$ cat config.mk
export PLATFORM = ihp-sg13g2
export DESIGN_NAME = branch_check
export DESIGN_NICKNAME = d
export VERILOG_FILES = /design/src/rtl/branch_check.sv
export SDC_FILE = /design/constraint.sdc
export NUM_CORES = 1
export LEC_CHECK = 0
export BUFFER_PORTS_ARGS = -buffer_cell sg13g2_buf_4
export CORE_MARGIN = 30
export CORE_UTILIZATION = 50
export CTS_CLUSTER_DIAMETER = 200
export DETAILED_ROUTE_END_ITERATION = 7
export HOLD_SLACK_MARGIN = 0.08
export PLACE_DENSITY = 0.76
export SYNTH_ARGS = -nofsm -noshare
export SYNTH_HDL_FRONTEND = slang
export SYNTH_SLANG_ARGS = --single-unit
$ cat constraint.sdc
create_clock -name clk -period 1.95 [get_ports clk]
set_input_delay 0.0975 -clock clk [delete_from_list [all_inputs] [get_ports clk]]
set_output_delay 0.0975 -clock clk [all_outputs]
set_load 0.02 [all_outputs]
$ cat src/rtl/branch_check.sv
// branch_check: resolution-side partner of the branch predictor.
//
// Every prediction issued at IF (one per fetched instruction pair) is held in
// an in-order queue. When EX resolves the oldest pair, the actual next PC is
// compared with the recorded prediction. The result is driven back to the
// predictor as training feedback, a front-end redirect is raised on a
// mispredict, and saturating hit/miss statistics are kept.
//
// Ports
//   clk, rstn                 clock, asynchronous active-low reset
//   pdVld/ifPC/pdPC/pdBranch/pdReason   prediction issued at IF
//   pdReady                   queue not full (combinational from count)
//   rsVld/rsPC/rsNextPC/rsTar/rsType/rsTaken   resolution of the oldest pair
//   flushIn                   external flush (exception/ertn), highest priority
//   exVld/exPC/exPCTar/exType/exBranch/exWrong predictor feedback, 1-cycle latency
//   redirVld/redirPC          front-end redirect on mispredict, 1-cycle latency
//   cntTotal/cntMiss          saturating resolution / mispredict counters

module branch_check #(
    parameter int ADDR_WIDTH  = 32,
    parameter int QUEUE_LOG   = 3,
    parameter int QUEUE_DEPTH = 8
) (
    input  logic                  clk,
    input  logic                  rstn,

    input  logic                  pdVld,
    input  logic [ADDR_WIDTH-1:0] ifPC,
    input  logic [ADDR_WIDTH-1:0] pdPC,
    input  logic                  pdBranch,
    input  logic                  pdReason,
    output logic                  pdReady,

    input  logic                  rsVld,
    input  logic [ADDR_WIDTH-1:0] rsPC,
    input  logic [ADDR_WIDTH-1:0] rsNextPC,
    input  logic [ADDR_WIDTH-1:0] rsTar,
    input  logic [1:0]            rsType,
    input  logic                  rsTaken,

    input  logic                  flushIn,

    output logic                  exVld,
    output logic [ADDR_WIDTH-1:0] exPC,
    output logic [ADDR_WIDTH-1:0] exPCTar,
    output logic [1:0]            exType,
    output logic                  exBranch,
    output logic                  exWrong,

    output logic                  redirVld,
    output logic [ADDR_WIDTH-1:0] redirPC,

    output logic [31:0]           cntTotal,
    output logic [31:0]           cntMiss
);

    localparam int                  CW          = QUEUE_LOG + 1;
    localparam logic [CW-1:0]       LP_FULL     = CW'(QUEUE_DEPTH);
    localparam logic [QUEUE_LOG-1:0] LP_PTR_ONE = QUEUE_LOG'(1);

    logic [ADDR_WIDTH-1:0] r_pred_next   [QUEUE_DEPTH];
    logic                  r_pred_br     [QUEUE_DEPTH];
    logic                  r_pred_reason [QUEUE_DEPTH];

    logic [QUEUE_LOG-1:0]  r_head;
    logic [QUEUE_LOG-1:0]  r_tail;
    logic [CW-1:0]         r_count;

    logic [ADDR_WIDTH-4:0] w_fall_hi;
    logic [ADDR_WIDTH-1:0] w_pred_next;
    logic                  w_pop;
    logic                  w_mispredict;
    logic                  w_push;
    logic                  w_clear;
    logic                  w_unused;

    // Fall-through is the next aligned pair; the upper bits wrap naturally.
    assign w_fall_hi   = ifPC[ADDR_WIDTH-1:3] + (ADDR_WIDTH-3)'(1);
    assign w_pred_next = pdBranch ? pdPC : {w_fall_hi, 3'b000};

    assign pdReady      = (r_count != LP_FULL);
    assign w_pop        = rsVld && (r_count != '0) && !flushIn;
    assign w_mispredict = w_pop && (rsNextPC != r_pred_next[r_head]);
    // A push is refused while full even if a pop frees a slot this cycle,
    // and anything fetched alongside a mispredict is wrong-path.
    assign w_push       = pdVld && pdReady && !flushIn && !w_mispredict;
    assign w_clear      = flushIn || w_mispredict;

    // Recorded but not consulted by the check; kept for debug visibility.
    assign w_unused = ^{ifPC[2:0], r_pred_br[r_head], r_pred_reason[r_head]};

    // Entry storage needs no reset: validity is tracked by head/tail/count.
    always_ff @(posedge clk) begin
        if (w_push) begin
            r_pred_next[r_tail]   <= w_pred_next;
            r_pred_br[r_tail]     <= pdBranch;
            r_pred_reason[r_tail] <= pdReason;
        end
    end

    always_ff @(posedge clk or negedge rstn) begin
        if (!rstn) begin
            r_head  <= '0;
            r_tail  <= '0;
            r_count <= '0;
        end else if (w_clear) begin
            r_head  <= r_tail;
            r_count <= '0;
        end else begin
            if (w_push) begin
                r_tail <= r_tail + LP_PTR_ONE;
            end
            if (w_pop) begin
                r_head <= r_head + LP_PTR_ONE;
            end
            unique case ({w_push, w_pop})
                2'b10:   r_count <= r_count + CW'(1);
                2'b01:   r_count <= r_count - CW'(1);
                default: r_count <= r_count;
            endcase
        end
    end

    always_ff @(posedge clk or negedge rstn) begin
        if (!rstn) begin
            exVld    <= 1'b0;
            exPC     <= '0;
            exPCTar  <= '0;
            exType   <= '0;
            exBranch <= 1'b0;
            exWrong  <= 1'b0;
            redirVld <= 1'b0;
            redirPC  <= '0;
        end else begin
            exVld    <= w_pop;
            redirVld <= w_mispredict;
            if (w_pop) begin
                exPC     <= rsPC;
                exPCTar  <= rsTar;
                exType   <= rsType;
                exBranch <= rsTaken;
                exWrong  <= w_mispredict;
            end
            if (w_mispredict) begin
                redirPC <= rsNextPC;
            end
        end
    end

    // Statistics survive flushes; only reset clears them.
    always_ff @(posedge clk or negedge rstn) begin
        if (!rstn) begin
            cntTotal <= '0;
            cntMiss  <= '0;
        end else begin
            if (w_pop && (cntTotal != '1)) begin
                cntTotal <= cntTotal + 32'd1;
            end
            if (w_mispredict && (cntMiss != '1)) begin
                cntMiss <= cntMiss + 32'd1;
            end
        end
    end

endmodule

* Yosys cells after proc, flatten, opt, wreduce, memory -nomap -nowiden
Memories as Yosys holds them, arrays and structs flattened. Index checks and enable logic that the tools add are counted.
Storage, ports and cells: flip-flop bits (word level) 176, memory bits (writable) 256, input bits 170, output and inout bits 167, logic and storage cells 50, memories 1
Operators by class: add/sub/neg operators 7, eq/ne operators 6, mux-type cells 7, bitwise operators 1, reduce and logical (&&, ||, !) cells 15
Memories:
- r_pred_next | words 8, bits a word 32, read ports 1, clocked after Yosys merged registers in 0, wr ports 1, line 61 | logic [ADDR_WIDTH-1:0] r_pred_next [QUEUE_DEPTH];
Operator list (count):
- 32-bit by 1-bit adder with 32-bit output, second input constant | 2
- 32-bit inequality test, second input constant | 2
- 32-bit 2-to-1 mux | 1
- 32-bit inequality test | 1
- 29-bit by 1-bit adder with 29-bit output, second input constant | 1
- 1-bit logical AND | 8
- 4-bit case mux with 2 select lines | 1
- 3-bit by 1-bit adder with 3-bit output, second input constant | 2
- 3-bit 2-to-1 mux | 2
- 4-bit by 1-bit adder with 4-bit output, second input constant | 1
- 4-bit 2-to-1 mux | 1
- 4-bit inequality test, second input constant | 1
- 4-bit nonzero test | 1
- 4-bit by 1-bit subtractor with 4-bit output, second input constant | 1
- 3-bit nonzero test | 1
- 2-bit by 1-bit == test with 1-bit output, second input constant | 1
- 2-bit == test, second input constant | 1
- 1-bit zero test | 2
- 1-bit 2-to-1 mux | 2
- 2-bit AND reduction | 1
- 2-bit nonzero test | 1
- 1-bit logical OR | 1
- 1-bit NOT | 1

* Longest topological paths before layout
Gate-level depths: netlist of the first run.
depth after elaboration 9, gate-level depth with buffers 17, gate-level depth less buffers 9

* Worst setup path before layout of the first run
OpenSTA, ideal clock, no wires.
path kind register -> register, start register r_head[1], end memory r_pred_next[4][10], setup time 0.122 ns, arrival 2.020 ns, required time 1.828 ns, slack -0.192 ns, cell stages (with the launch flop) 17, path buffers 7, clock period less this slack 2.142 ns, cells stage by stage dfrbpq_1 > buf_16 > buf_16 > mux2_1 > mux4_1 > xor2_1 > nor4_2 > nand4_1 > or3_1 > buf_4 > o21ai_1 > buf_4 > buf_8 > and2_1 > buf_8 > buf_16 > mux2_1
Between the ends: longest elaborated chain between the ends 7
Ends and longest elaborated chain:
- start, declared | line 65 | logic [QUEUE_LOG-1:0] r_head;
- start signal, assigned | line 107 | r_head <= r_tail;
- start signal, assigned | line 114 | r_head <= r_head + LP_PTR_ONE;
- memory read 8 x 32 bit
- 32-bit inequality test | line 83 | assign w_mispredict = w_pop && (rsNextPC != r_pred_next[r_head]);
- 1-bit logical AND | line 83
- 1-bit zero test | line 86 | assign w_push = pdVld && pdReady && !flushIn && !w_mispredict;
- 1-bit logical AND | line 86
- 1-bit 2-to-1 mux (2 in a row)
- end, declared | line 61
Every way passes these cells.

* Final worst setup path of the first run
start register r_head[1], end memory r_pred_next[3][24]
Same word-level chain as after synthesis.

==> flow_summary_export.csv, run 1 <==
group,metric,value,unit
critical_path,critPathArrivalTime,2.76,ns
global_routing,grt_busiest_layer,"Metal2",
critical_path,cp_max_fo,8,
global_routing,grt_overflow,0,
hold_path,min-delay-path-class,"primary input to flip-flop",
detailed_routing,wl_metal3,41.5,mm
critical_path,crit_required,2.17,ns
detailed_routing,route.metal4.wl,1.66,mm
floorplanning,initial_core_util,50.1,%
global_routing,metal2_usage,24.9,%
critical_path,worstSetupEndpointType,"flip-flop",
floorplanning,dieArea,113000,um^2
critical_path,cp_cell_sequence,"buf_8 -> buf_16 -> mux4_1 -> mux2_1 -> xnor2_1 -> nand4_1 -> nor4_2 -> nand4_1 -> buf_4 -> o21ai_1 -> buf_4 -> nand4_1 -> buf_2 -> buf_16 -> buf_16 -> mux2_1",
floorplanning,dieWidth,336,um
run_status,status,"complete, but fails checks",
detailed_routing,vias,15200,
critical_path,r2r_cells,16,
synth,ys_warn_count,1,
global_routing,grtUsagemetal4,0.127,%
power,p_int,27.8,mW
finish,areaGrowthSynthToFinish,42.0,%
job,maxCapViolCount,0,
detailed_routing,dr.first_iter.drc_count,611,
global_routing,grt_pass1_wl,131,mm
sta,fin_tns_setup,-169.28,ns
cts,ctsLongestPathBuffers,3,
critical_path,crit_buf_inv,7,
synth,synth.distinct_cells,38,
finish,layout_common_cells,"432 x mux2_1, 430 x dfrbpq_1, 350 x buf_4",
finish,fin_cells,2625,
synth,syn_avg_cell_area,24.5,um^2
synth,synth.cell_area,38200,um^2
global_routing,grt_pass1_vias,16200,
cts,clk_pin_slew,0.03,ns
sta,finalCriticalPeriod,2.54,ns
finish,fin_nets,2795,
cts,cts_buffers,63,
sta,period_share,130,%
sta,hold_ws,0.142,ns
placement,gp_congestion,0.606,
placement,io_buffers,332,
cts,clk_latency,0.35,ns
placement,dpl.hpwl,66.2,mm
sta,setup_violations,332,
cts,cts.sink_count,432,
floorplanning,row_count,73,
sta,drv_fanout,0,
power,p_switching,8.03,mW
finish,final_common_cell,"mux2_1",
finish,antenna_cells,0,
power,power,35.8,mW
sta,rsz0062_at_grt,"true",
synth,yosysSeqAreaShare,55.4,%
cts,ctsHtreeMaxLevel,3,
floorplanning,core_area,76200,um^2
sta,slew_violations,0,
global_routing,grt_start_max_net_pins,9,
detailed_routing,viasPerCell,5.79,
placement,dp_cells,2415,
critical_path,start_kind,"flip-flop",
critical_path,critPathSlowestCell,"dfrbpq_2",
global_routing,antenna_found_initial,0,
floorplanning,num_io_pins,337,
sta,fmax,0.394,GHz
detailed_routing,routed_wl,92.1,mm
detailed_routing,avgRoutedWirePerCell,35.1,um
detailed_routing,ant_nets,0,
cts,cts_tree,"done",
critical_path,critical_path_class,"flip-flop to flip-flop",
sta,max-slew-margin-rel,78.0,%
floorplanning,chipHeight,336,um
global_routing,track_usage,10.2,%
run_status,failed_checks,"setup timing",
cts,root_buffer,"buf_8",
power,p_sw_share,22.4,%
detailed_routing,metal2Wirelength,49.0,mm
finish,layout-drive-gt1-share,23.2,%
power,power.share.clock,19.6,%
sta,setup_slack,-0.588,ns
global_routing,grtUsagemetal3,16.5,%
critical_path,cpPeakStageDelay,0.23,ns
detailed_routing,drc,0,
sta,tightest_slew,0.551,ns
synth,ys_ff_latch,432,
power,vdd_drop_max,0.0163,V
detailed_routing,drt_pass1_iterations,4,
hold_path,hold_depth,3,
power,pwr-share-seq,50.1,%
power,powerDensity,661,nW/um^2
floorplanning,n_tap_cell,0,
sta,final-hold-violation-count,0,
critical_path,path_depth,16,
critical_path,cpLargestDelayFamily,"buffers and inverters",
synth,syn_inst,1560,
power,leakage,1970,nW
power,power_frac_comb,30.3,%
sta,skew,0.00785,ns
synth_stat cells:
cell | number | area, um^2
xnor2_1 | 79 | 1150
or2_1 | 2 | 18.1
buf_2 | 15 | 136
nand3b_1 | 5 | 63.5
nand3_1 | 28 | 254
nand4_1 | 28 | 305
buf_16 | 8 | 363
and2_1 | 20 | 181
nand2_2 | 1 | 10.9
nor3_1 | 20 | 181
inv_2 | 1 | 7.26
tiehi | 1 | 7.26
nor2_1 | 38 | 276
buf_4 | 16 | 232
and4_1 | 12 | 174
nor2_2 | 1 | 10.9
a221oi_1 | 3 | 43.5
nand2_1 | 73 | 530
buf_8 | 42 | 991
buf_1 | 76 | 552
a22oi_1 | 5 | 54.2
inv_1 | 27 | 147
nand2b_2 | 1 | 14.5
nor3_2 | 2 | 32.7
mux4_1 | 45 | 1710
nor4_1 | 22 | 240
o21ai_1 | 35 | 318
or4_1 | 1 | 14.5
nand2b_1 | 6 | 54.4
nor4_2 | 4 | 87.1
mux2_1 | 433 | 7860
xor2_1 | 45 | 653
a21oi_1 | 7 | 63.5
nor2b_1 | 13 | 118
and3_1 | 3 | 38.1
dfrbpq_1 | 432 | 21200
a21o_1 | 8 | 102
or3_1 | 2 | 25.4
path summary, 6_finish.rpt:
| kind | from | to | slack [ns] |
|---|---|---|---|
| setup / recovery | r_head[1]$_DFFE_PN0P_ | r_pred_next[3][24]$_DFFE_PP_ | -0.59 |
| hold / removal | pdPC[2] | r_pred_next[2][2]$_DFFE_PP_ | 0.14 |
| setup reg to reg | r_head[1]$_DFFE_PN0P_ | r_pred_next[3][24]$_DFFE_PP_ | -0.59 |
| hold reg to reg | cntMiss[27]$_DFFE_PN0P_ | cntMiss[27]$_DFFE_PN0P_ | 0.29 |
| max in group asynchronous | rstn | cntTotal[29]$_DFFE_PN0P_ | 0.85 |
| min in group asynchronous | rstn | exPC[10]$_DFFE_PN0P_ | 0.52 |
final cells by class:
| cell class | instances | area, um^2 |
|---|---|---|
| clock buffers | 65 | 2750 |
| fillers | 2868 | 21900 |
| inverters | 28 | 167 |
| multi-input cells | 942 | 14800 |
| flip-flops and latches | 432 | 21200 |
| tie cells | 256 | 1860 |
| repair buffers | 902 | 13400 |
per-layer routing:
layer   up-vias  share of wire [%]
Metal1     7781                  -
Metal5        -              0.012
Metal2     7175                 53
Metal4        2                1.8
Metal3      249                 45
worst min-delay path, stage by stage:
cell,delay [ns]
buf_4,0.06
and2_1,0.16
mux2_1,0.14
registers in the layout, summed over array words and instances, names as in the netlist, 2 cells and up:
name         flops
exType           2
cntMiss         32
r_count          4
exPCTar         32
r_head           3
exPC            32
r_tail           3
r_pred_next    256
cntTotal        32
redirPC         32
metrics by stage:
stage                     setup WS [ns]  cell area (um^2)  util, %
after floorplan                  -0.141             40500        -
after global placement           -0.700             47200     62.0
after detailed placement         -0.655             47200     62.0
after CTS                        -0.493             53500     70.3
after global routing             -0.787             54200     71.2
final                            -0.588             54200     71.2
cell families after synthesis:
logic type / after synthesis / synth area share (%)
AOI/OAI and AO/OA: 58 / 1.52
xor gates and xnor gates: 124 / 4.71
buffers and inverters: 185 / 6.36
DFF: 432 / 55.4
and+or+nand+nor: 282 / 6.89
other: 1 / 0.0190
muxes: 478 / 25.1
power groups by stage:
stage / Combinational (mW) / Clock (mW) / Sequential [mW]
floorplan: 5.87 / 0 / 18.0
global placement: 9.78 / 0 / 17.8
detailed placement: 9.92 / 0 / 18.0
CTS: 10.6 / 7.03 / 17.9
global route: 11.5 / 7.36 / 18.2
finish: 10.9 / 7.03 / 17.9
timing repair:
item	4_1_cts	5_1_grt
gates cloned	0	0
gates resized for setup	152	67
hold endpoints to repair	109	0
endpoints found under the setup margin	332	341
hold buffers	103	0
setup buffers	41	18
pin swaps	39	16
Power figures use the tool's default switching activity.
==> run 2: changes to the inputs <==
Settings changed: CORE_ASPECT_RATIO from default to 0.9.
==> flow_summary_export.csv, run 2 (synthesis gave the netlist of run 1 again) <==
group,metric,value,unit
detailed_routing,viasPerCell,5.93,
floorplanning,initial_core_util,50.3,%
detailed_routing,route.metal4.wl,2.07,mm
global_routing,grt_start_max_net_pins,9,
cts,cts.sink_count,432,
cts,ctsHtreeMaxLevel,3,
finish,final_common_cell,"mux2_1",
detailed_routing,ant_nets,0,
sta,skew,0.00929,ns
finish,layout_common_cells,"433 x mux2_1, 430 x dfrbpq_1, 347 x buf_4",
power,leakage,1970,nW
critical_path,regToRegSetupSlack,-0.56,ns
finish,final_util,70.4,%
detailed_routing,avgRoutedWirePerCell,35.5,um
finish,layout-drive-gt1-share,22.7,%
sta,rsz0062_at_grt,"true",
detailed_routing,wl_metal3,40.7,mm
detailed_routing,drt_pass1_iterations,4,
hold_path,min-delay-path-class,"primary input to flip-flop",
power,vdd_drop_max,0.0149,V
floorplanning,dieArea,113000,um^2
job,maxCapViolCount,0,
detailed_routing,routed_wl,92.3,mm
placement,placed_cell_area,47200,um^2
critical_path,crit_required,2.12,ns
cts,cts_buffers,63,
finish,design_area,53400,um^2
sta,drv_fanout,0,
floorplanning,dieWidth,351,um
global_routing,grt_overflow,0,
sta,tightest_slew,0.552,ns
detailed_routing,metal2Wirelength,49.5,mm
run_status,status,"complete, but fails checks",
sta,fin_tns_setup,-164.98,ns
cts,ctsLongestPathBuffers,3,
power,powerDensity,678,nW/um^2
global_routing,grt_pass1_vias,16300,
floorplanning,core_area,75900,um^2
cts,cts_tree,"done",
sta,fmax,0.398,GHz
sta,setup_slack,-0.563,ns
critical_path,cp_max_fo,7,
detailed_routing,dr.first_iter.drc_count,838,
sta,finalCriticalPeriod,2.51,ns
cts,root_buffer,"buf_16",
sta,slew_violations,0,
critical_path,worstSetupEndpointType,"flip-flop",
sta,max-slew-margin-rel,78.0,%
placement,dpl.hpwl,66.9,mm
critical_path,start_kind,"flip-flop",
detailed_routing,drc,0,
finish,largest-register,"r_pred_next",
sta,final-hold-violation-count,0,
sta,hold_ws,0.141,ns
floorplanning,num_io_pins,337,
detailed_routing,vias,15400,
finish,areaGrowthSynthToFinish,39.9,%
finish,largest_reg_flops,256,
cts,clk_pin_slew,0.03,ns
placement,io_buffers,332,
global_routing,antenna_found_initial,0,
power,power,36.2,mW
critical_path,critPathArrivalTime,2.68,ns
critical_path,critical_path_class,"flip-flop to flip-flop",
placement,gp_congestion,0.595,
cts,clk_latency,0.29,ns
finish,fin_nets,2768,
global_routing,track_usage,10.4,%
sta,setup_violations,332,
global_routing,grt_pass1_wl,134,mm
floorplanning,chipHeight,322,um
sta,period_share,129,%
floorplanning,n_tap_cell,0,
finish,antenna_cells,0,
run_status,failed_checks,"setup timing",
floorplanning,row_count,69,
run 2: changes by cell type in the layout (fill, tap and decap cells not counted), sizes merged:
cell         change
buf             -23
dlygate4sd3      -4
run 2: what timing repair did:
item                                   CTS  global route
cloned                                   0             0
hold buffers                            99             0
pin swaps                               32            13
setup buffers                           25            10
setup endpoints to repair              332           334
resized for setup                      114            19
endpoints found under the hold margin   99             0
run 2: routing by layer:
metal   share of wire (%)  GRT usage, %
Metal5              0.014             0
Metal4                2.2        0.0638
Metal3                 44          16.4
Metal2                 54          25.9
run 2: layout make-up:
class	count	area (um^2)
Sequential cell	432	21200
Timing Repair Buffer	875	12500
Clock buffer	65	2950
Tie cell	256	1860
Multi-Input combinational cell	942	14800
Fill cell	2955	22500
Inverter	28	167
run 2: final timing paths:
path                                         start                      endpoint  cells after the start
min                                          pdVld        r_count[2]$_DFFE_PN0P_                      4
min reg2reg                cntMiss[31]$_DFFE_PN0P_       cntMiss[31]$_DFFE_PN0P_                      2
min in group asynchronous                     rstn      cntTotal[26]$_DFFE_PN0P_                      2
max                          r_head[1]$_DFFE_PN0P_  r_pred_next[5][28]$_DFFE_PP_                     17
max in group asynchronous                     rstn       exPCTar[25]$_DFFE_PN0P_                      4
max reg2reg                  r_head[1]$_DFFE_PN0P_  r_pred_next[5][28]$_DFFE_PP_                     17
run 2: worst max-delay path, cell delays in order, from the launching register on:
cell	delay, ns
dfrbpq_2	0.25
buf_16	0.12
buf_16	0.08
buf_16	0.06
mux2_1	0.16
a22oi_1	0.11
a21o_1	0.14
nand4_1	0.13
nor4_2	0.15
nand4_1	0.18
buf_2	0.13
o21ai_1	0.15
buf_2	0.13
buf_2	0.08
and2_2	0.14
buf_8	0.11
buf_1	0.10
mux2_1	0.16
run 2: through the flow:
| step | setup slack, ns | cells |
|---|---|---|
| after global routing | -0.719 | 2598 |
| after floorplan | -0.141 | 1815 |
| final | -0.563 | 2598 |
| after CTS | -0.541 | 2591 |
| after detailed placement | -0.706 | 2403 |
| after global placement | -0.723 | 2403 |
run 2: report_power, final:
part | internal, mW | switching (mW)
sequential | 16.6 | 1.41
combinational | 6.62 | 4.11
clock | 4.84 | 2.64
==> run 3: changes to the inputs <==
Settings changed: CORE_MARGIN 30 to default.
==> flow_summary_export.csv, run 3 (synthesis gave the netlist of run 1 again) <==
group,metric,value,unit
detailed_routing,viasPerCell,5.88,
finish,largest_reg_flops,256,
hold_path,worst_hold_path.endpoint,"r_count[2]$_DFFE_PN0P_",
cts,clk_pin_slew,0.03,ns
global_routing,grt_pass1_wl,128,mm
sta,tightest_slew,0.570,ns
placement,placed_cell_area,47000,um^2
global_routing,grt_overflow,0,
sta,setup_violations,332,
floorplanning,chipHeight,297,um
sta,period_share,131,%
critical_path,cpPeakStageDelay,0.25,ns
placement,dp_slack,-0.675,ns
critical_path,critical_path_class,"flip-flop to flip-flop",
critical_path,critPathSlowestCell,"mux4_1",
detailed_routing,metal2Wirelength,46.1,mm
finish,largest-register,"r_pred_next",
detailed_routing,route.metal4.wl,1.80,mm
hold_path,worstHoldStart,"pdVld",
floorplanning,row_count,68,
finish,final_common_cell,"mux2_1",
placement,gp_congestion,0.547,
critical_path,cp_cell_sequence,"buf_8 -> mux4_1 -> mux2_1 -> xnor2_1 -> nand4_1 -> nor4_2 -> buf_2 -> nand4_1 -> buf_2 -> o21ai_1 -> buf_2 -> and4_2 -> buf_8 -> buf_2 -> mux2_1",
floorplanning,num_io_pins,337,
cts,clk_latency,0.29,ns
detailed_routing,dr.first_iter.drc_count,692,
finish,design_area,52200,um^2
placement,dpl.hpwl,61.6,mm
finish,layout_common_cells,"433 x mux2_1, 431 x dfrbpq_1, 344 x buf_4",
detailed_routing,drt_pass1_iterations,7,
sta,slew_violations,0,
sta,final-hold-violation-count,0,
finish,layout-drive-gt1-share,21.7,%
detailed_routing,vias,15100,
run_status,failed_checks,"setup timing",
hold_path,hold_depth,4,
critical_path,crit_required,2.11,ns
detailed_routing,top_layer,"Metal5",
sta,setup_slack,-0.602,ns
finish,final_util,69.9,%
critical_path,crit_buf_inv,6,
cts,cts.sink_count,432,
sta,max-slew-margin-rel,77.3,%
detailed_routing,avgRoutedWirePerCell,33.7,um
global_routing,grt_pass1_vias,16000,
critical_path,critPathArrivalTime,2.71,ns
power,vdd_drop_max,0.00868,V
critical_path,r2r_start,"r_head[1]$_DFFE_PN0P_",
detailed_routing,ant_nets,0,
critical_path,r2r_cells,15,
critical_path,cp_max_fo,8,
finish,fin_nets,2731,
critical_path,cpLargestDelayFamily,"buffers and inverters",
floorplanning,n_tap_cell,0,
cts,ctsLongestPathBuffers,3,
sta,skew,0.0132,ns
critical_path,regToRegSetupSlack,-0.60,ns
cts,ctsHtreeMaxLevel,3,
power,leakage,1940,nW
floorplanning,core_area,74800,um^2
sta,fin_tns_setup,-167.91,ns
placement,io_buffers,332,
power,powerDensity,684,nW/um^2
sta,rsz0062_at_grt,"true",
sta,finalCriticalPeriod,2.55,ns
cts,cts_buffers,63,
cts,cts_tree,"done",
hold_path,min-delay-path-class,"primary input to flip-flop",
critical_path,worstSetupEndpointType,"flip-flop",
floorplanning,dieWidth,326,um
floorplanning,dieArea,97000,um^2
global_routing,track_usage,11.4,%
global_routing,grt_start_max_net_pins,9,
critical_path,start_kind,"flip-flop",
finish,areaGrowthSynthToFinish,36.8,%
job,maxCapViolCount,0,
detailed_routing,routed_wl,86.5,mm
critical_path,worst_path_most_repeated_cell,"buf_2",
detailed_routing,wl_metal3,38.5,mm
cts,root_buffer,"buf_16",
sta,fmax,0.392,GHz
critical_path,worstReg2RegEnd,"r_pred_next[6][1]$_DFFE_PP_",
floorplanning,initial_core_util,51.1,%
sta,drv_fanout,0,
run_status,status,"complete, but fails checks",
detailed_routing,drc,0,
power,power,35.7,mW
global_routing,antenna_found_initial,0,
-- run 3: cell count changes in the layout (fill, tap and decap cells not counted), sizes merged --
cell,previous run,this run
dlygate4sd3,99,100
antennanp,0,2
buf,841,803
-- run 3: cell type report --
cell class	count	area, um^2
multi-input cells	942	14600
fillers	2986	22500
tie cells	256	1860
inverters	28	154
clock buffers	65	2950
repair buffers	838	11500
diodes	2	10.9
flip-flops and latches	432	21200
-- run 3: how the worst max path moves through the flow --
stage | from | end | slack (ns) | cells past startpoint
detailed placement | r_head[0]$_DFFE_PN0P_ | redirPC[14]$_DFFE_PN0P_ | -0.67 | 16
CTS | r_head[1]$_DFFE_PN0P_ | r_pred_next[6][12]$_DFFE_PP_ | -0.57 | 15
finish | r_head[1]$_DFFE_PN0P_ | r_pred_next[6][1]$_DFFE_PP_ | -0.60 | 15
global route | r_head[1]$_DFFE_PN0P_ | r_pred_next[3][23]$_DFFE_PP_ | -0.73 | 15
floorplan | r_head[1]$_DFFE_PN0P_ | r_pred_next[4][10]$_DFFE_PP_ | -0.14 | 16
global placement | r_head[0]$_DFFE_PN0P_ | r_pred_next[1][4]$_DFFE_PP_ | -0.68 | 17
-- run 3: through the flow --
step | hold slack (ns) | std cells
floorplan | 0.195 | 1815
global placement | 0.257 | 2382
detailed placement | 0.254 | 2382
CTS | 0.0935 | 2558
global route | 0.111 | 2561
finish | 0.140 | 2563
-- run 3: worst min-delay path, delay by kind of cell --
| kind | cells | cell delay, ns |
|---|---|---|
| simple gates | 1 | 0.06 |
| mux | 1 | 0.10 |
| buf+inv | 1 | 0.08 |
| compound gates | 1 | 0.06 |
-- run 3: layer usage --
| metal | global-route usage (%) | vias up |
|---|---|---|
| Metal1 | - | 7637 |
| Metal2 | 28.3 | 7181 |
| Metal3 | 18.1 | 261 |
| Metal4 | 0.276 | 4 |
| Metal5 | 0 | - |
-- run 3: power breakdown --
part	total (mW)	switching, mW	internal, mW
Combinational	10.3	3.95	6.34
Clock	7.46	2.62	4.84
Sequential	18.0	1.35	16.6
-- run 3: timing repair --
item                                    4_1_cts  5_1_grt
pin swaps                                     6        9
setup buffers                                12        4
resized for setup                            32       30
endpoints found under the setup margin      332      353
hold buffers                                100        0
hold endpoints to repair                    101        0
